==> src/rtl/mult_operand_feeder.sv <==
// Operand FIFO and result collector for the 10-stage sequential 8x8 multiplier.
// Tracks the multiplier stage locally so operands land exactly at stage 0 and products are taken at stage 9.
module mult_operand_feeder #(
  parameter int DEPTH = 4,
  parameter int CNT_W = 3
) (
  input  logic             clk,
  input  logic             rst,
  input  logic             in_valid,
  output logic             in_ready,
  input  logic [7:0]       in_a,
  input  logic [7:0]       in_b,
  output logic             mul_rst,
  output logic [7:0]       mul_in1,
  output logic [7:0]       mul_in2,
  input  logic [15:0]      mul_out,
  output logic             res_valid,
  input  logic             res_ready,
  output logic [15:0]      res_data,
  output logic [CNT_W-1:0] fifo_count
);
  localparam int AW = $clog2(DEPTH);

  logic             r_mul_rst;
  logic [3:0]       r_phase;
  logic             r_busy;
  logic             r_res_valid;
  logic [15:0]      r_res_data;
  logic [AW-1:0]    r_wptr;
  logic [AW-1:0]    r_rptr;
  logic [CNT_W-1:0] r_count;
  logic [15:0]      r_mem [DEPTH];

  logic        w_full;
  logic        w_push;
  logic        w_issue;
  logic        w_capture;
  logic        w_res_fire;
  logic [15:0] w_head;

  assign w_full     = (r_count == CNT_W'(DEPTH));
  assign w_push     = in_valid && !w_full;
  assign w_head     = r_mem[r_rptr];
  // Only issue when the result register will be free before this job's capture.
  assign w_issue    = (r_phase == 4'd0) && !r_mul_rst && (r_count != '0) &&
                      (!r_res_valid || res_ready);
  assign w_capture  = (r_phase == 4'd9) && r_busy;
  assign w_res_fire = r_res_valid && res_ready;

  always_ff @(posedge clk) begin
    if (w_push) r_mem[r_wptr] <= {in_a, in_b};
  end

  always_ff @(posedge clk or negedge rst) begin
    if (!rst) begin
      r_mul_rst   <= 1'b1;
      r_phase     <= 4'd0;
      r_busy      <= 1'b0;
      r_res_valid <= 1'b0;
      r_res_data  <= 16'd0;
      r_wptr      <= '0;
      r_rptr      <= '0;
      r_count     <= '0;
    end else begin
      r_mul_rst <= 1'b0;
      if (r_mul_rst || r_phase == 4'd9) r_phase <= 4'd0;
      else                              r_phase <= r_phase + 4'd1;
      if (w_push)  r_wptr <= r_wptr + 1'b1;
      if (w_issue) r_rptr <= r_rptr + 1'b1;
      if (w_push && !w_issue)      r_count <= r_count + 1'b1;
      else if (!w_push && w_issue) r_count <= r_count - 1'b1;
      if (w_issue)        r_busy <= 1'b1;
      else if (w_capture) r_busy <= 1'b0;
      if (w_res_fire) r_res_valid <= 1'b0;
      if (w_capture) begin
        r_res_valid <= 1'b1;
        r_res_data  <= mul_out;
      end
    end
  end

  assign in_ready   = !w_full;
  assign mul_rst    = r_mul_rst;
  assign mul_in1    = w_issue ? w_head[15:8] : 8'd0;
  assign mul_in2    = w_issue ? w_head[7:0]  : 8'd0;
  assign res_valid  = r_res_valid;
  assign res_data   = r_res_data;
  assign fifo_count = r_count;
endmodule

==> config.mk <==
export PLATFORM = ihp-sg13g2
export DESIGN_NAME = mult_operand_feeder
export DESIGN_NICKNAME = d
export VERILOG_FILES = /design/src/rtl/mult_operand_feeder.sv
export SDC_FILE = /design/constraint.sdc
export NUM_CORES = 1
export LEC_CHECK = 0
export BUFFER_PORTS_ARGS = -buffer_cell sg13g2_buf_1
export CORE_MARGIN = 20
export CORE_UTILIZATION = 57
export CTS_BUF_LIST = sg13g2_buf_4
export DETAILED_ROUTE_END_ITERATION = 10
export GPL_ROUTABILITY_DRIVEN = 0
export PLACE_DENSITY = 0.8
export SYNTH_ARGS = -nofsm -noshare
export SYNTH_HDL_FRONTEND = slang
export SYNTH_SLANG_ARGS = --single-unit
==> constraint.sdc <==
create_clock -name clk -period 1.43 [get_ports clk]
set_input_delay 0.2145 -clock clk [delete_from_list [all_inputs] [get_ports clk]]
set_output_delay 0.2145 -clock clk [all_outputs]
set_load 0.03 [all_outputs]
== Yosys cells after proc, flatten, opt, wreduce, memory -nomap -nowiden ==
Memories as Yosys holds them, arrays and structs flattened.
Cells that the tools add are included.

* Eq/ne operators: 2
* Add/subtract/negate cells: 5
* Reductions and logical operators: 20
* Mux-type cells: 11

{| class="wikitable"
|+ Operators by type and width
! kind !! number
|-
| 2-to-1 mux 8 bit || 2
|-
| logical AND 1 bit || 8
|-
| 2-to-1 mux 1 bit || 6
|-
| 2-to-1 mux 3 bit || 2
|-
| nonzero test 2 bit || 3
|-
| logical NOT 1 bit || 5
|-
| adder 2 x 1 -> 2 bit (second input constant) || 2
|-
| adder 4 x 1 -> 4 bit (second input constant) || 1
|-
| == test 4 bit (second input constant) || 1
|-
| logical NOT 4 bit || 1
|-
| 2-to-1 mux 4 bit || 1
|-
| adder 3 x 1 -> 3 bit (second input constant) || 1
|-
| == test 3 bit (second input constant) || 1
|-
| nonzero test 3 bit || 1
|-
| subtractor 3 x 1 -> 3 bit (second input constant) || 1
|-
| logical OR 1 bit || 2
|}

* Output and inout bits: 38
* Memories: 1
* Logic and storage cells: 47
* Register bits after elaboration: 30
* RAM bits: 64

{| class="wikitable"
|+ Memories
! memory !! depth !! width !! read ports !! clocked after Yosys merged registers in !! write ports !! line !! source
|-
| r_mem || 4 || 16 || 1 || 0 || 1 || 32 || <nowiki>logic [15:0] r_mem [DEPTH];</nowiki>
|}

== Depth between registers and ports, before layout ==
Gate-level depths: netlist (run 1).

* Depth in word-level cells: 7
* Mapped depth: 6
* Depth with buffers taken out: 4

== Least setup slack after synthesis (run 1) ==
OpenSTA, ideal clock, no wires.

* Path kind: reg-to-reg
* Start: reg r_count[0] (netlist: fifo_count[0])
* End: mem r_mem[0][10]
* Setup time: 0.123 ns
* Cell stages (with the launch flop): 6
* Clock period less this slack: 1.243 ns
* Data required time: 1.307 ns
* Arrival: 1.120 ns
* Path slack: 0.187 ns
* Cell sequence: dfrbpq_1 -> nor2_2 -> a21o_1 -> nor3_2 -> buf_8 -> mux2_2

* Longest elaborated chain between the ends: 5

{| class="wikitable"
|+ RTL lines
! what !! line !! source
|-
| from (decl) || 31 || <nowiki>logic [CNT_W-1:0] r_count;</nowiki>
|-
| from (signal assigned) || 70 || <nowiki>if (w_push && !w_issue) r_count <= r_count + 1'b1;</nowiki>
|-
| from (signal assigned) || 71 || <nowiki>else if (!w_push && w_issue) r_count <= r_count - 1'b1;</nowiki>
|-
| == test 3 bit || 41 || <nowiki>assign w_full = (r_count == CNT_W'(DEPTH));</nowiki>
|-
| logical NOT 1 bit || 42 || <nowiki>assign w_push = in_valid && !w_full;</nowiki>
|-
| logical AND 1 bit || 42 ||
|-
| 2-to-1 mux 1 bit || 51 || <nowiki>if (w_push) r_mem[r_wptr] <= {in_a, in_b};</nowiki>
|-
| 2-to-1 mux 1 bit (not written as such) || 51 ||
|-
| to (decl) || 32 ||
|}

No other way between the ends.

== Final worst setup path (run 1) ==
* Start: reg r_phase[1]
* End: out mul_in1[1]

* Longest elaborated chain between the ends: 5

{| class="wikitable"
|+ RTL lines
! what !! line !! source
|-
| from (decl) || 25 || <nowiki>logic [3:0] r_phase;</nowiki>
|-
| from (signal assigned) || 67 || <nowiki>else r_phase <= r_phase + 4'd1;</nowiki>
|-
| logical NOT 4 bit || 45 || <nowiki>assign w_issue = (r_phase == 4'd0) && !r_mul_rst && (r_count != '0) &&</nowiki>
|-
| logical AND 1 bit (3 in series) || 45 ||
|-
| 2-to-1 mux 8 bit || 84 || <nowiki>assign mul_in1 = w_issue ? w_head[15:8] : 8'd0;</nowiki>
|-
| to (decl) || 14 || <nowiki>output logic [7:0] mul_in1,</nowiki>
|}

No other way between the ends.

==> out/results.tsv, run 1 <==
stage	metric	value	unit
power_and_ir_drop	P_leak	279.5	nW
die	die area	24200	sq um
die	number of tap instances	0	
worst_setup_path	Worst R2R Path Depth	5	
die	Core Footprint	12630	sq um
worst_setup_path	CP max stage cell	dfrbpq_2	
drt	Routed Metal2 length	7.142	mm
clock_tree	Clock Sinks	94	
sta	Hold Fails Final Rpt	0	
synth	Post-Syn Area per Cell	27.09	sq um
worst_setup_path	crit path to	mul_in1[1]	
drt	post-route ant nets	0	
clock_tree	H-tree levels	4	
die	Die W	155.6	microns
clock_tree	CTS tree	done	
cells_and_area	ANT cells	0	
drt	first-pass iteration count of the detailed router	4	
placement	# port buffers	73	
synth	Synth top area share	0.6049	
power_and_ir_drop	Switching Power	1.946	mW
drt	Vias/cell	5.669	
drt	# DRC	0	
synth	top cells by area, synth	dfrbpq_1, mux2_1, mux4_1, mux2_2, and2_1	
sta	RSZ-0062 raised after global routing	yes	
sta	post-route minimum period	1461	ps
synth	ys flop type	dfrbpq_1	
synth	Gate Count Post-Synth	281	
synth	synthesized flop and latch total	94	
drt	Metal3 Routed Length	5.170	mm
power_and_ir_drop	Pwr Density	973.4	nW/um^2
clock_tree	TritonCTS Buffers	17	
clock_tree	CTS hold repair buffers	0	
drt	via count	2585	
worst_setup_path	crit end category	output port	
clock_tree	CTS max path bufs	2	
synth	post-synthesis cell type count	32	
grt	gr usage total	0.07333	
worst_setup_path	max incr delay on CP	190	ps
power_and_ir_drop	Sw Share	0.2149	
die	Ports	74	
synth	Cell Area, Synth	7613	sq um
die	Initial Util	0.6029	
power_and_ir_drop	clock power share	0.109	
die	row count	29	
worst_setup_path	Worst Path Required	1220	ps
run_status	violated checks	fanout limit, setup timing	
cells_and_area	commonest non-fill, non-tap cell in the layout	dfrbpq_1	
worst_setup_path	crit path from	r_phase[1]$_DFF_PN0_	
grt	largest net degree at the start of global routing	17	
sta	Fmax	0.6844	GHz
min_path	hold wc startpoint	mul_out[11]	
drt	Initial DRC Count	76	
power_and_ir_drop	Gate power share	0.299	
worst_setup_path	CP dominant cell by count	buf_8	
clock_tree	Worst-Skew Late Latency	290	ps
synth	Ys Warns	1	
sta	Max-slew headroom	0.8713	
run_status	status	complete, but fails checks	
cells_and_area	Fill cells	504	
cells_and_area	Final Instance Area	9302	sq um
worst_setup_path	CP arrival	1250	ps
placement	Post-DP Area	8664	sq um
grt	vias in the first global route	2885	
worst_setup_path	CP Max Fanout	8	
grt	antenna violations before repair	0	
worst_setup_path	Startpoint Class	flip-flop	
run	Max Cap Viol	0	
cells_and_area	leading cell types in the layout, fill and taps excluded	dfrbpq_1, buf_1, mux2_1, tiehi, buf_4	
min_path	Hold Path Class	input pin to flip-flop	
cells_and_area	Final nets	492	
cells_and_area	share of post-route cells with drive strength above 1	0.1645	
synth	area leader, netlist	dfrbpq_1	
worst_setup_path	worst path cell trace	or3_1 -> nor4_2 -> buf_2 -> buf_8 -> and2_1 -> buf_8	
clock_tree	CTS Root Cell	buf_4	
placement	dpl cells	431	
power_and_ir_drop	worst ir drop on vdd	27.68	mV
synth	register area share after synthesis	0.6049	
die	Die Y	155.6	microns
cells_and_area	Layout Cells excl Fill	456	
sta	Tcrit/Tclk final	1.022	
sta	clk_skew	5.120	ps
power_and_ir_drop	Reg power frac	0.592	
sta	max-fanout violation count	1	
clock_tree	Worst-path clk slew	50	ps
worst_setup_path	R2R Setup Slk	220	ps
sta	Max Transition Viols Final	0	
drt	Detailed Route WL	12.50	mm
worst_setup_path	worst r2r dst	r_mem[2][12]$_DFFE_PP_	
drt	Metal4 WL	189	microns
cells_and_area	area grow syn2layout	22.19	%
placement	Post-DP HPWL	9.495	mm
placement	Setup WS pre-CTS	117.0	ps
sta	endpoints failing setup	9	
sta	worst slew pin tran	322.6	ps
grt	first-pass GRT wire length	19.69	mm
drt	average wire per standard cell	27.42	microns
grt	global route overflow	0	
power_and_ir_drop	internal power	7.109	mW
sta	setup ws final	-31.13	ps
worst_setup_path	worst setup path class	flip-flop to output port	
worst_setup_path	worst r2r src	fifo_count[1]$_DFFE_PN0P_	
-- state kept, by name (all words and copies together), names as in the netlist --
name and cells:
r_phase 4, fifo_count 3, res_valid 1, mul_rst 1, r_rptr 2, r_busy 1
r_wptr 2, res_data 16, r_mem 64
-- how the worst min path moves through the flow --
| stage | slack, ps | cells past startpoint | end |
|---|---|---|---|
| after floorplan | 280 | 2 | r_phase[0]$_DFF_PN0_ |
| after global placement | 290 | 2 | r_phase[0]$_DFF_PN0_ |
| after detailed placement | 290 | 2 | r_busy$_DFFE_PN0P_ |
| after CTS | 100 | 2 | res_data[7]$_DFFE_PN0P_ |
| after global routing | 90 | 2 | res_data[5]$_DFFE_PN0P_ |
| final | 110 | 2 | res_data[11]$_DFFE_PN0P_ |
-- critical path: cells and delay by family, from the launching register on --
kind | cells | cell delay, ps
flip-flops | 1 | 190
buffers and inverters | 3 | 320
AND/OR/NAND/NOR | 3 | 450
-- cells by family after synthesis --
kind of cell,Yosys count,synth area share
compound gates,10,0.01357
xor+xnor,6,0.01144
buf+inv,22,0.02812
flops,94,0.6049
mux,99,0.2817
other cells,1,0.0009533
simple gates,49,0.05934
-- per-stage QoR --
stage	power (mW)	util	TNS, ps	hold WS [ps]
2_1_floorplan	7.265	-	0	276.6
3_3_place_gp	7.738	0.6861	0	290.9
3_5_place_dp	7.836	0.6861	0	293.9
4_1_cts	9.020	0.7279	-343.7	99.95
5_1_grt	9.435	0.7366	-1048	93.72
6_report	9.055	0.7366	-207.5	111.9
-- timing repair --
item | CTS | global route
setup endpoints to repair | 16 | 16
pin swaps | 2 | 2
resized for setup | 50 | 19
setup buffers | 4 | 2
-- power by group through the flow --
| stage | clock network (mW) | registers (mW) | logic (mW) |
|---|---|---|---|
| after floorplan | 0 | 5.29 | 1.98 |
| after global placement | 0 | 5.37 | 2.37 |
| after detailed placement | 0 | 5.41 | 2.42 |
| after CTS | 1.01 | 5.37 | 2.65 |
| after global routing | 1.09 | 5.46 | 2.89 |
| final | 0.983 | 5.36 | 2.71 |
-- routing by layer --
metal	up-vias	global-route usage	part of all wire
Metal1	1382	-	-
Metal2	1171	0.1950	0.57
Metal3	32	0.1089	0.41
Metal4	0	0	0.015
Metal5	-	0	0
-- synthesized netlist by cell type, types with 2 or more instances --
cell type,number
nand2_1,8
xnor2_1,5
o21ai_1,4
inv_1,7
buf_2,7
a21oi_1,2
nor2_1,5
dfrbpq_1,94
mux2_2,16
and3_1,2
nand2b_1,7
buf_1,3
nor3_1,2
mux2_1,67
buf_4,3
mux4_1,16
and2_1,16
buf_8,2
a22oi_1,2
-- layout make-up --
type	instances	area (sq um)	share of cell area
timing repair buffer	107	1109	0.1192
sequential	94	4614	0.4960
multi-input combinational	164	2812	0.3023
tie	65	471.7	0.05071
clock inverter	2	10.89	0.001170
clock buffer	17	246.8	0.02653
inverter	7	38.10	0.004096
(Power assumes the default switching activity.)
==> run 2: changes to the inputs <==
--- a/config.mk
+++ b/config.mk
@@ -12,6 +12,7 @@
 export DETAILED_ROUTE_END_ITERATION = 10
 export GPL_ROUTABILITY_DRIVEN = 0
 export PLACE_DENSITY = 0.8
+export SETUP_SLACK_MARGIN = 0.3
 export SYNTH_ARGS = -nofsm -noshare
 export SYNTH_HDL_FRONTEND = slang
 export SYNTH_SLANG_ARGS = --single-unit
==> constraint.sdc (replaced) <==
create_clock -name clk -period 1.6 [get_ports clk]
set_input_delay 0.24 -clock clk [delete_from_list [all_inputs] [get_ports clk]]
set_output_delay 0.24 -clock clk [all_outputs]
set_load 0.03 [all_outputs]
==> run 2 against run 1 <==
The flow finishes with violations (fanout limit). Via count rose by 1.2%. Highest routed layer unchanged. Critical path depth unchanged. Global-route usage is 0.28 points higher. Worst setup slack improved by 150 ps. Total power is 11% lower. Worst hold slack improved by 19 ps. Clock-buffer cell count stayed put. Register-to-register slack better by 170 ps. Combinational power decreased by 10%. Die area stayed put. First-iteration DRC count up 16%. Sequential power is 11% lower.
==> out/results.tsv, run 2 (synthesized netlist as in run 1, its figures left out) <==
stage	metric	value	unit	change
grt	largest net degree at the start of global routing	17		unchanged
run	Max Cap Viol	0		unchanged
worst_setup_path	CP dominant cell by count	buf_8		
placement	# port buffers	73		unchanged
sta	Tcrit/Tclk final	0.9277		
cells_and_area	commonest non-fill, non-tap cell in the layout	dfrbpq_1		
cells_and_area	leading cell types in the layout, fill and taps excluded	dfrbpq_1, buf_1, mux2_1, tiehi, buf_8		
clock_tree	Worst-path clk slew	50	ps	about the same
cells_and_area	ANT cells	0		unchanged
sta	setup_tns	0	ps	+207.5 ps
drt	post-route ant nets	0		unchanged
die	Die Y	155.6	microns	unchanged
clock_tree	CTS Root Cell	buf_4		
cells_and_area	Fill cells	515		+2.2%
worst_setup_path	CP arrival	1240	ps	about the same
worst_setup_path	worst r2r src	fifo_count[1]$_DFFE_PN0P_		
min_path	hold path depth	2		unchanged
sta	RSZ-0062 raised after global routing	yes		
cells_and_area	area grow syn2layout	22.26	%	about the same
drt	average wire per standard cell	27.90	microns	+1.8%
sta	max-fanout violation count	1		unchanged
clock_tree	Worst-Skew Late Latency	300	ps	about the same
sta	post-route minimum period	1484	ps	
worst_setup_path	Worst R2R Path Depth	5		unchanged
cells_and_area	share of post-route cells with drive strength above 1	0.1711		+0.006579
run_status	status	complete, but fails checks		
power_and_ir_drop	Pwr Density	869.1	nW/um^2	-11%
grt	antenna violations before repair	0		unchanged
clock_tree	Clock Sinks	94		unchanged
die	Die W	155.6	microns	unchanged
sta	clk_skew	4.856	ps	-0.2642 ps
placement	Post-DP HPWL	9.635	mm	+1.5%
worst_setup_path	max incr delay on CP	190	ps	about the same
worst_setup_path	worst r2r dst	r_mem[0][13]$_DFFE_PP_		
die	number of tap instances	0		unchanged
cells_and_area	multi-input logic area	2818	sq um	+0.19%
worst_setup_path	R2R Setup Slk	390	ps	+170 ps
worst_setup_path	Buf/Inv on CP	3		unchanged
worst_setup_path	Startpoint Class	flip-flop		
drt	Vias/cell	5.739		+1.2%
die	Ports	74		unchanged
worst_setup_path	crit end category	output port		
sta	endpoints failing setup	0		-9
cells_and_area	max reg flops	64		unchanged
run_status	violated checks	fanout limit		
cells_and_area	Final nets	492		unchanged
cells_and_area	register area	4614	sq um	unchanged
cells_and_area	Layout Cells excl Fill	456		unchanged
drt	# DRC	0		unchanged
grt	global route overflow	0		unchanged
drt	Metal4 WL	115	microns	-39%
worst_setup_path	CP max stage cell	dfrbpq_2		
grt	gr usage total	0.07615		+0.002822
cells_and_area	Biggest register	r_mem		
sta	Max Transition Viols Final	0		unchanged
worst_setup_path	worst path cell trace	or3_1 -> nor4_2 -> buf_4 -> buf_8 -> and2_2 -> buf_8		
clock_tree	TritonCTS Buffers	17		unchanged
sta	worst slew pin tran	267.8	ps	-54.80 ps
power_and_ir_drop	P_leak	278.2	nW	-0.47%
worst_setup_path	worst setup path class	flip-flop to output port		
power_and_ir_drop	worst ir drop on vdd	11.11	mV	-60%
die	die area	24200	sq um	unchanged
cells_and_area	Final Util	0.7371		about the same
clock_tree	H-tree levels	4		unchanged
drt	via count	2617		+1.2%
worst_setup_path	CP Max Fanout	8		unchanged
drt	first-pass iteration count of the detailed router	4		unchanged
grt	first-pass GRT wire length	20.07	mm	+1.9%
die	Initial Util	0.6029		unchanged
drt	Routed Metal2 length	7.290	mm	+2.1%
min_path	hold wc startpoint	mul_out[8]		
clock_tree	CTS tree	done		
grt	vias in the first global route	2915		+1.0%
drt	Detailed Route WL	12.72	mm	+1.8%
clock_tree	CTS hold repair buffers	0		unchanged
placement	Post-DP Area	8627	sq um	-0.42%
sta	Fmax	0.6737	GHz	
min_path	Hold Path End	res_data[8]$_DFFE_PN0P_		
sta	Max-slew headroom	0.8932		+0.02185
min_path	Hold Path Class	input pin to flip-flop		
placement	dpl cells	428		-0.70%
clock_tree	CTS max path bufs	2		unchanged
die	Core Footprint	12630	sq um	unchanged
worst_setup_path	CP top delay family	simple AND/OR/NAND/NOR gates		
worst_setup_path	Worst Path Required	1360	ps	+140 ps
sta	Hold Fails Final Rpt	0		unchanged
cells_and_area	Final Instance Area	9308	sq um	about the same
drt	Initial DRC Count	88		+16%
die	row count	29		unchanged
drt	Metal3 Routed Length	5.315	mm	+2.8%
run 2: layout make-up:
type,instances,area share
clock buffers,17,0.02651
clock inverters,2,0.001170
inverters,7,0.004094
multi-input cells,164,0.3027
flip-flops and latches,94,0.4957
tie cells,65,0.05068
repair buffers,107,0.1191
run 2: worst max-delay path by stage:
stage,startpoint,to,slack (ps),cells past startpoint
after CTS,r_phase[3]$_DFF_PN0_,mul_in1[7],110,6
after detailed placement,r_phase[1]$_DFF_PN0_,mul_in1[7],240,6
final,r_phase[2]$_DFF_PN0_,mul_in1[7],120,6
after floorplan,fifo_count[0]$_DFFE_PN0P_,r_mem[0][10]$_DFFE_PP_,360,5
after global placement,r_phase[1]$_DFF_PN0_,mul_in1[1],270,6
after global routing,r_phase[2]$_DFF_PN0_,mul_in1[3],4,6
run 2: report_power, final:
part           internal (mW)  switching, mW  total, mW
logic                   1.54          0.886       2.43
registers               4.42          0.370       4.79
clock network          0.391          0.483      0.874
total                   6.35           1.74       8.09
run 2: what timing repair did:
item	in CTS	in global routing
setup endpoints to repair	16	76
resized for setup	64	9
pin swaps	1	2
setup buffers	7	2
run 2: routing by layer:
metal	vias to the layer above	part of all wire	GRT usage
Metal5	-	0	0
Metal2	1204	0.57	0.2065
Metal4	0	0.0090	0.0003828
Metal1	1379	-	-
Metal3	34	0.42	0.1098
run 2: metrics by stage:
step                hold WS, ps  total power [mW]  setup slack, ps
global route              110.0             8.428            3.862
CTS                       116.6             8.117            114.5
global placement          289.7             6.915            272.2
floorplan                 276.6             6.493            357.0
detailed placement        304.1             6.982            238.9
finish                    130.6             8.090            115.7
==> run 3: changes to the inputs <==
--- a/config.mk
+++ b/config.mk
@@ -5,7 +5,7 @@
 export SDC_FILE = /design/constraint.sdc
 export NUM_CORES = 1
 export LEC_CHECK = 0
-export BUFFER_PORTS_ARGS = -buffer_cell sg13g2_buf_1
+export BUFFER_PORTS_ARGS = -buffer_cell sg13g2_buf_2
 export CORE_MARGIN = 20
 export CORE_UTILIZATION = 57
 export CTS_BUF_LIST = sg13g2_buf_4
==> run 3 against run 2 <==
The flow still finishes with violations (fanout limit). Critical endpoint is now mul_in2[2]. Total power shrank 0.63%. Global-route usage down 0.35 points. Via count is 1.2% lower.
==> out/results.tsv, run 3 (synthesized netlist as in run 1, its figures left out) <==
stage	metric	value	unit	change
worst_setup_path	crit end category	output port		
cells_and_area	Final nets	494		+0.41%
run	Max Cap Viol	0		unchanged
sta	RSZ-0062 raised after global routing	yes		
placement	# port buffers	73		unchanged
sta	worst slew pin tran	343.4	ps	+75.60 ps
grt	global route overflow	0		unchanged
power_and_ir_drop	Design Power	8.039	mW	-0.63%
sta	Hold Fails Final Rpt	0		unchanged
run_status	status	complete, but fails checks		
grt	vias in the first global route	2858		-2.0%
drt	post-route ant nets	0		unchanged
worst_setup_path	worst r2r dst	r_mem[1][11]$_DFFE_PP_		
drt	Detailed Route WL	12.54	mm	-1.5%
placement	Post-DP HPWL	9.420	mm	-2.2%
die	number of tap instances	0		unchanged
worst_setup_path	worst r2r src	fifo_count[0]$_DFFE_PN0P_		
min_path	hold wc startpoint	mul_out[6]		
worst_setup_path	CP Max Fanout	6		-2
worst_setup_path	Startpoint Class	flip-flop		
clock_tree	H-tree levels	4		unchanged
power_and_ir_drop	clock power share	0.109		about the same
die	Initial Util	0.6029		unchanged
cells_and_area	area grow syn2layout	22.62	%	
cells_and_area	leading cell types in the layout, fill and taps excluded	dfrbpq_1, buf_2, mux2_1, tiehi, buf_1		
sta	Fmax	0.6776	GHz	+0.58%
power_and_ir_drop	internal power	6.313	mW	-0.60%
die	Die Y	155.6	microns	unchanged
die	Die W	155.6	microns	unchanged
sta	setup_tns	0	ps	unchanged
grt	first-pass GRT wire length	19.44	mm	-3.2%
drt	# DRC	0		unchanged
power_and_ir_drop	P_leak	277.0	nW	-0.44%
power_and_ir_drop	Switching Power	1.725	mW	-0.73%
cells_and_area	commonest non-fill, non-tap cell in the layout	dfrbpq_1		
power_and_ir_drop	Sw Share	0.2146		-0.0002281
clock_tree	Clock Sinks	94		unchanged
worst_setup_path	Worst R2R Path Depth	5		unchanged
die	Ports	74		unchanged
clock_tree	CTS max path bufs	2		unchanged
worst_setup_path	CP arrival	1240	ps	about the same
power_and_ir_drop	Pwr Density	861.1	nW/um^2	-0.92%
min_path	Hold Path Class	input pin to flip-flop		
run_status	violated checks	fanout limit		
clock_tree	CTS Root Cell	buf_4		
min_path	Hold Path End	res_data[6]$_DFFE_PN0P_		
sta	clk_skew	9.571	ps	+4.715 ps
die	Core Footprint	12630	sq um	unchanged
clock_tree	TritonCTS Buffers	17		unchanged
placement	dpl cells	426		-0.47%
power_and_ir_drop	worst ir drop on vdd	15.03	mV	+35%
placement	Post-DP Area	8753	sq um	+1.5%
cells_and_area	Layout Cells excl Fill	458		+0.44%
drt	average wire per standard cell	27.37	microns	-1.9%
min_path	hold path depth	2		unchanged
placement	Setup WS pre-CTS	228.5	ps	-10.37 ps
drt	first-pass iteration count of the detailed router	4		unchanged
cells_and_area	share of post-route cells with drive strength above 1	0.2838		+0.1128
clock_tree	Worst-path clk slew	50	ps	about the same
drt	Vias/cell	5.644		-1.7%
sta	Max-slew headroom	0.8631		-0.03015
clock_tree	Worst-Skew Late Latency	290	ps	about the same
power_and_ir_drop	Gate power share	0.294		-0.006
sta	max-fanout violation count	1		unchanged
worst_setup_path	Worst Path Required	1360	ps	about the same
cells_and_area	Biggest register	r_mem		
worst_setup_path	worst setup path class	flip-flop to output port		
cells_and_area	max reg flops	64		unchanged
sta	setup ws final	124.3	ps	+8.541 ps
grt	gr usage total	0.07266		-0.003486
sta	Tcrit/Tclk final	0.9223		-0.005338
grt	antenna violations before repair	0		unchanged
die	row count	29		unchanged
clock_tree	CTS hold repair buffers	0		unchanged
clock_tree	CTS tree	done		
cells_and_area	ANT cells	0		unchanged
power_and_ir_drop	Reg power frac	0.596		+0.004
die	die area	24200	sq um	unchanged
drt	Initial DRC Count	138		+57%
drt	via count	2585		-1.2%
grt	largest net degree at the start of global routing	17		unchanged
sta	endpoints failing setup	0		unchanged
worst_setup_path	R2R Setup Slk	350	ps	-40 ps
cells_and_area	Final Instance Area	9335	sq um	+0.29%
sta	Max Transition Viols Final	0		unchanged
sta	post-route minimum period	1476	ps	-8.541 ps
## run 3: worst max-delay path, cell delays in order (launching register included)
cell	delay [ps]
dfrbpq_2	190
or3_1	170
nor4_2	160
buf_1	180
and2_1	130
buf_2	120
## run 3: worst max path at each step
stage | start | end | slack (ps) | cells after the start
after floorplan | fifo_count[0]$_DFFE_PN0P_ | r_mem[0][10]$_DFFE_PP_ | 360 | 5
after global placement | r_phase[1]$_DFF_PN0_ | mul_in1[2] | 290 | 6
after detailed placement | r_phase[1]$_DFF_PN0_ | mul_in1[7] | 230 | 6
after CTS | r_phase[3]$_DFF_PN0_ | mul_in1[7] | 110 | 6
after global routing | r_phase[0]$_DFF_PN0_ | mul_in1[1] | 40 | 6
final | r_phase[2]$_DFF_PN0_ | mul_in2[2] | 120 | 5
## run 3: stage by stage
step / utilization / hold WS (ps)
after floorplan: - / 276.6
after global placement: 0.6931 / 286.9
after detailed placement: 0.6931 / 294.3
after CTS: 0.7349 / 131.7
after global routing: 0.7392 / 119.0
final: 0.7392 / 141.2
## run 3: power by group through the flow
| stage | Clock, mW | Sequential (mW) | Combinational (mW) |
|---|---|---|---|
| finish | 0.880 | 4.79 | 2.37 |
| global route | 0.979 | 4.85 | 2.52 |
| CTS | 0.895 | 4.80 | 2.36 |
| detailed placement | 0 | 4.83 | 2.18 |
| global placement | 0 | 4.80 | 2.14 |
| floorplan | 0 | 4.73 | 1.77 |
## run 3: repair_timing
action                                  in CTS  in global routing
resized for setup                           31                  8
endpoints found under the setup margin      16                 46
pin swaps                                    2                  3
setup buffers                                8                  5
## run 3: area by class of cell
type	count	area, sq um
clock buffers	17	246.8
tie cells	65	471.7
flip-flops and latches	94	4612
inverters	7	38.10
repair buffers	109	1150
multi-input cells	164	2805
clock inverters	2	10.89
fillers	507	3293
## run 3: per-layer routing
metal	GRT usage	vias up	routed length, microns
Metal3	0.1089	23	5318
Metal4	0.0005742	0	114
Metal5	0	-	0
Metal1	-	1383	-
Metal2	0.1914	1179	7103
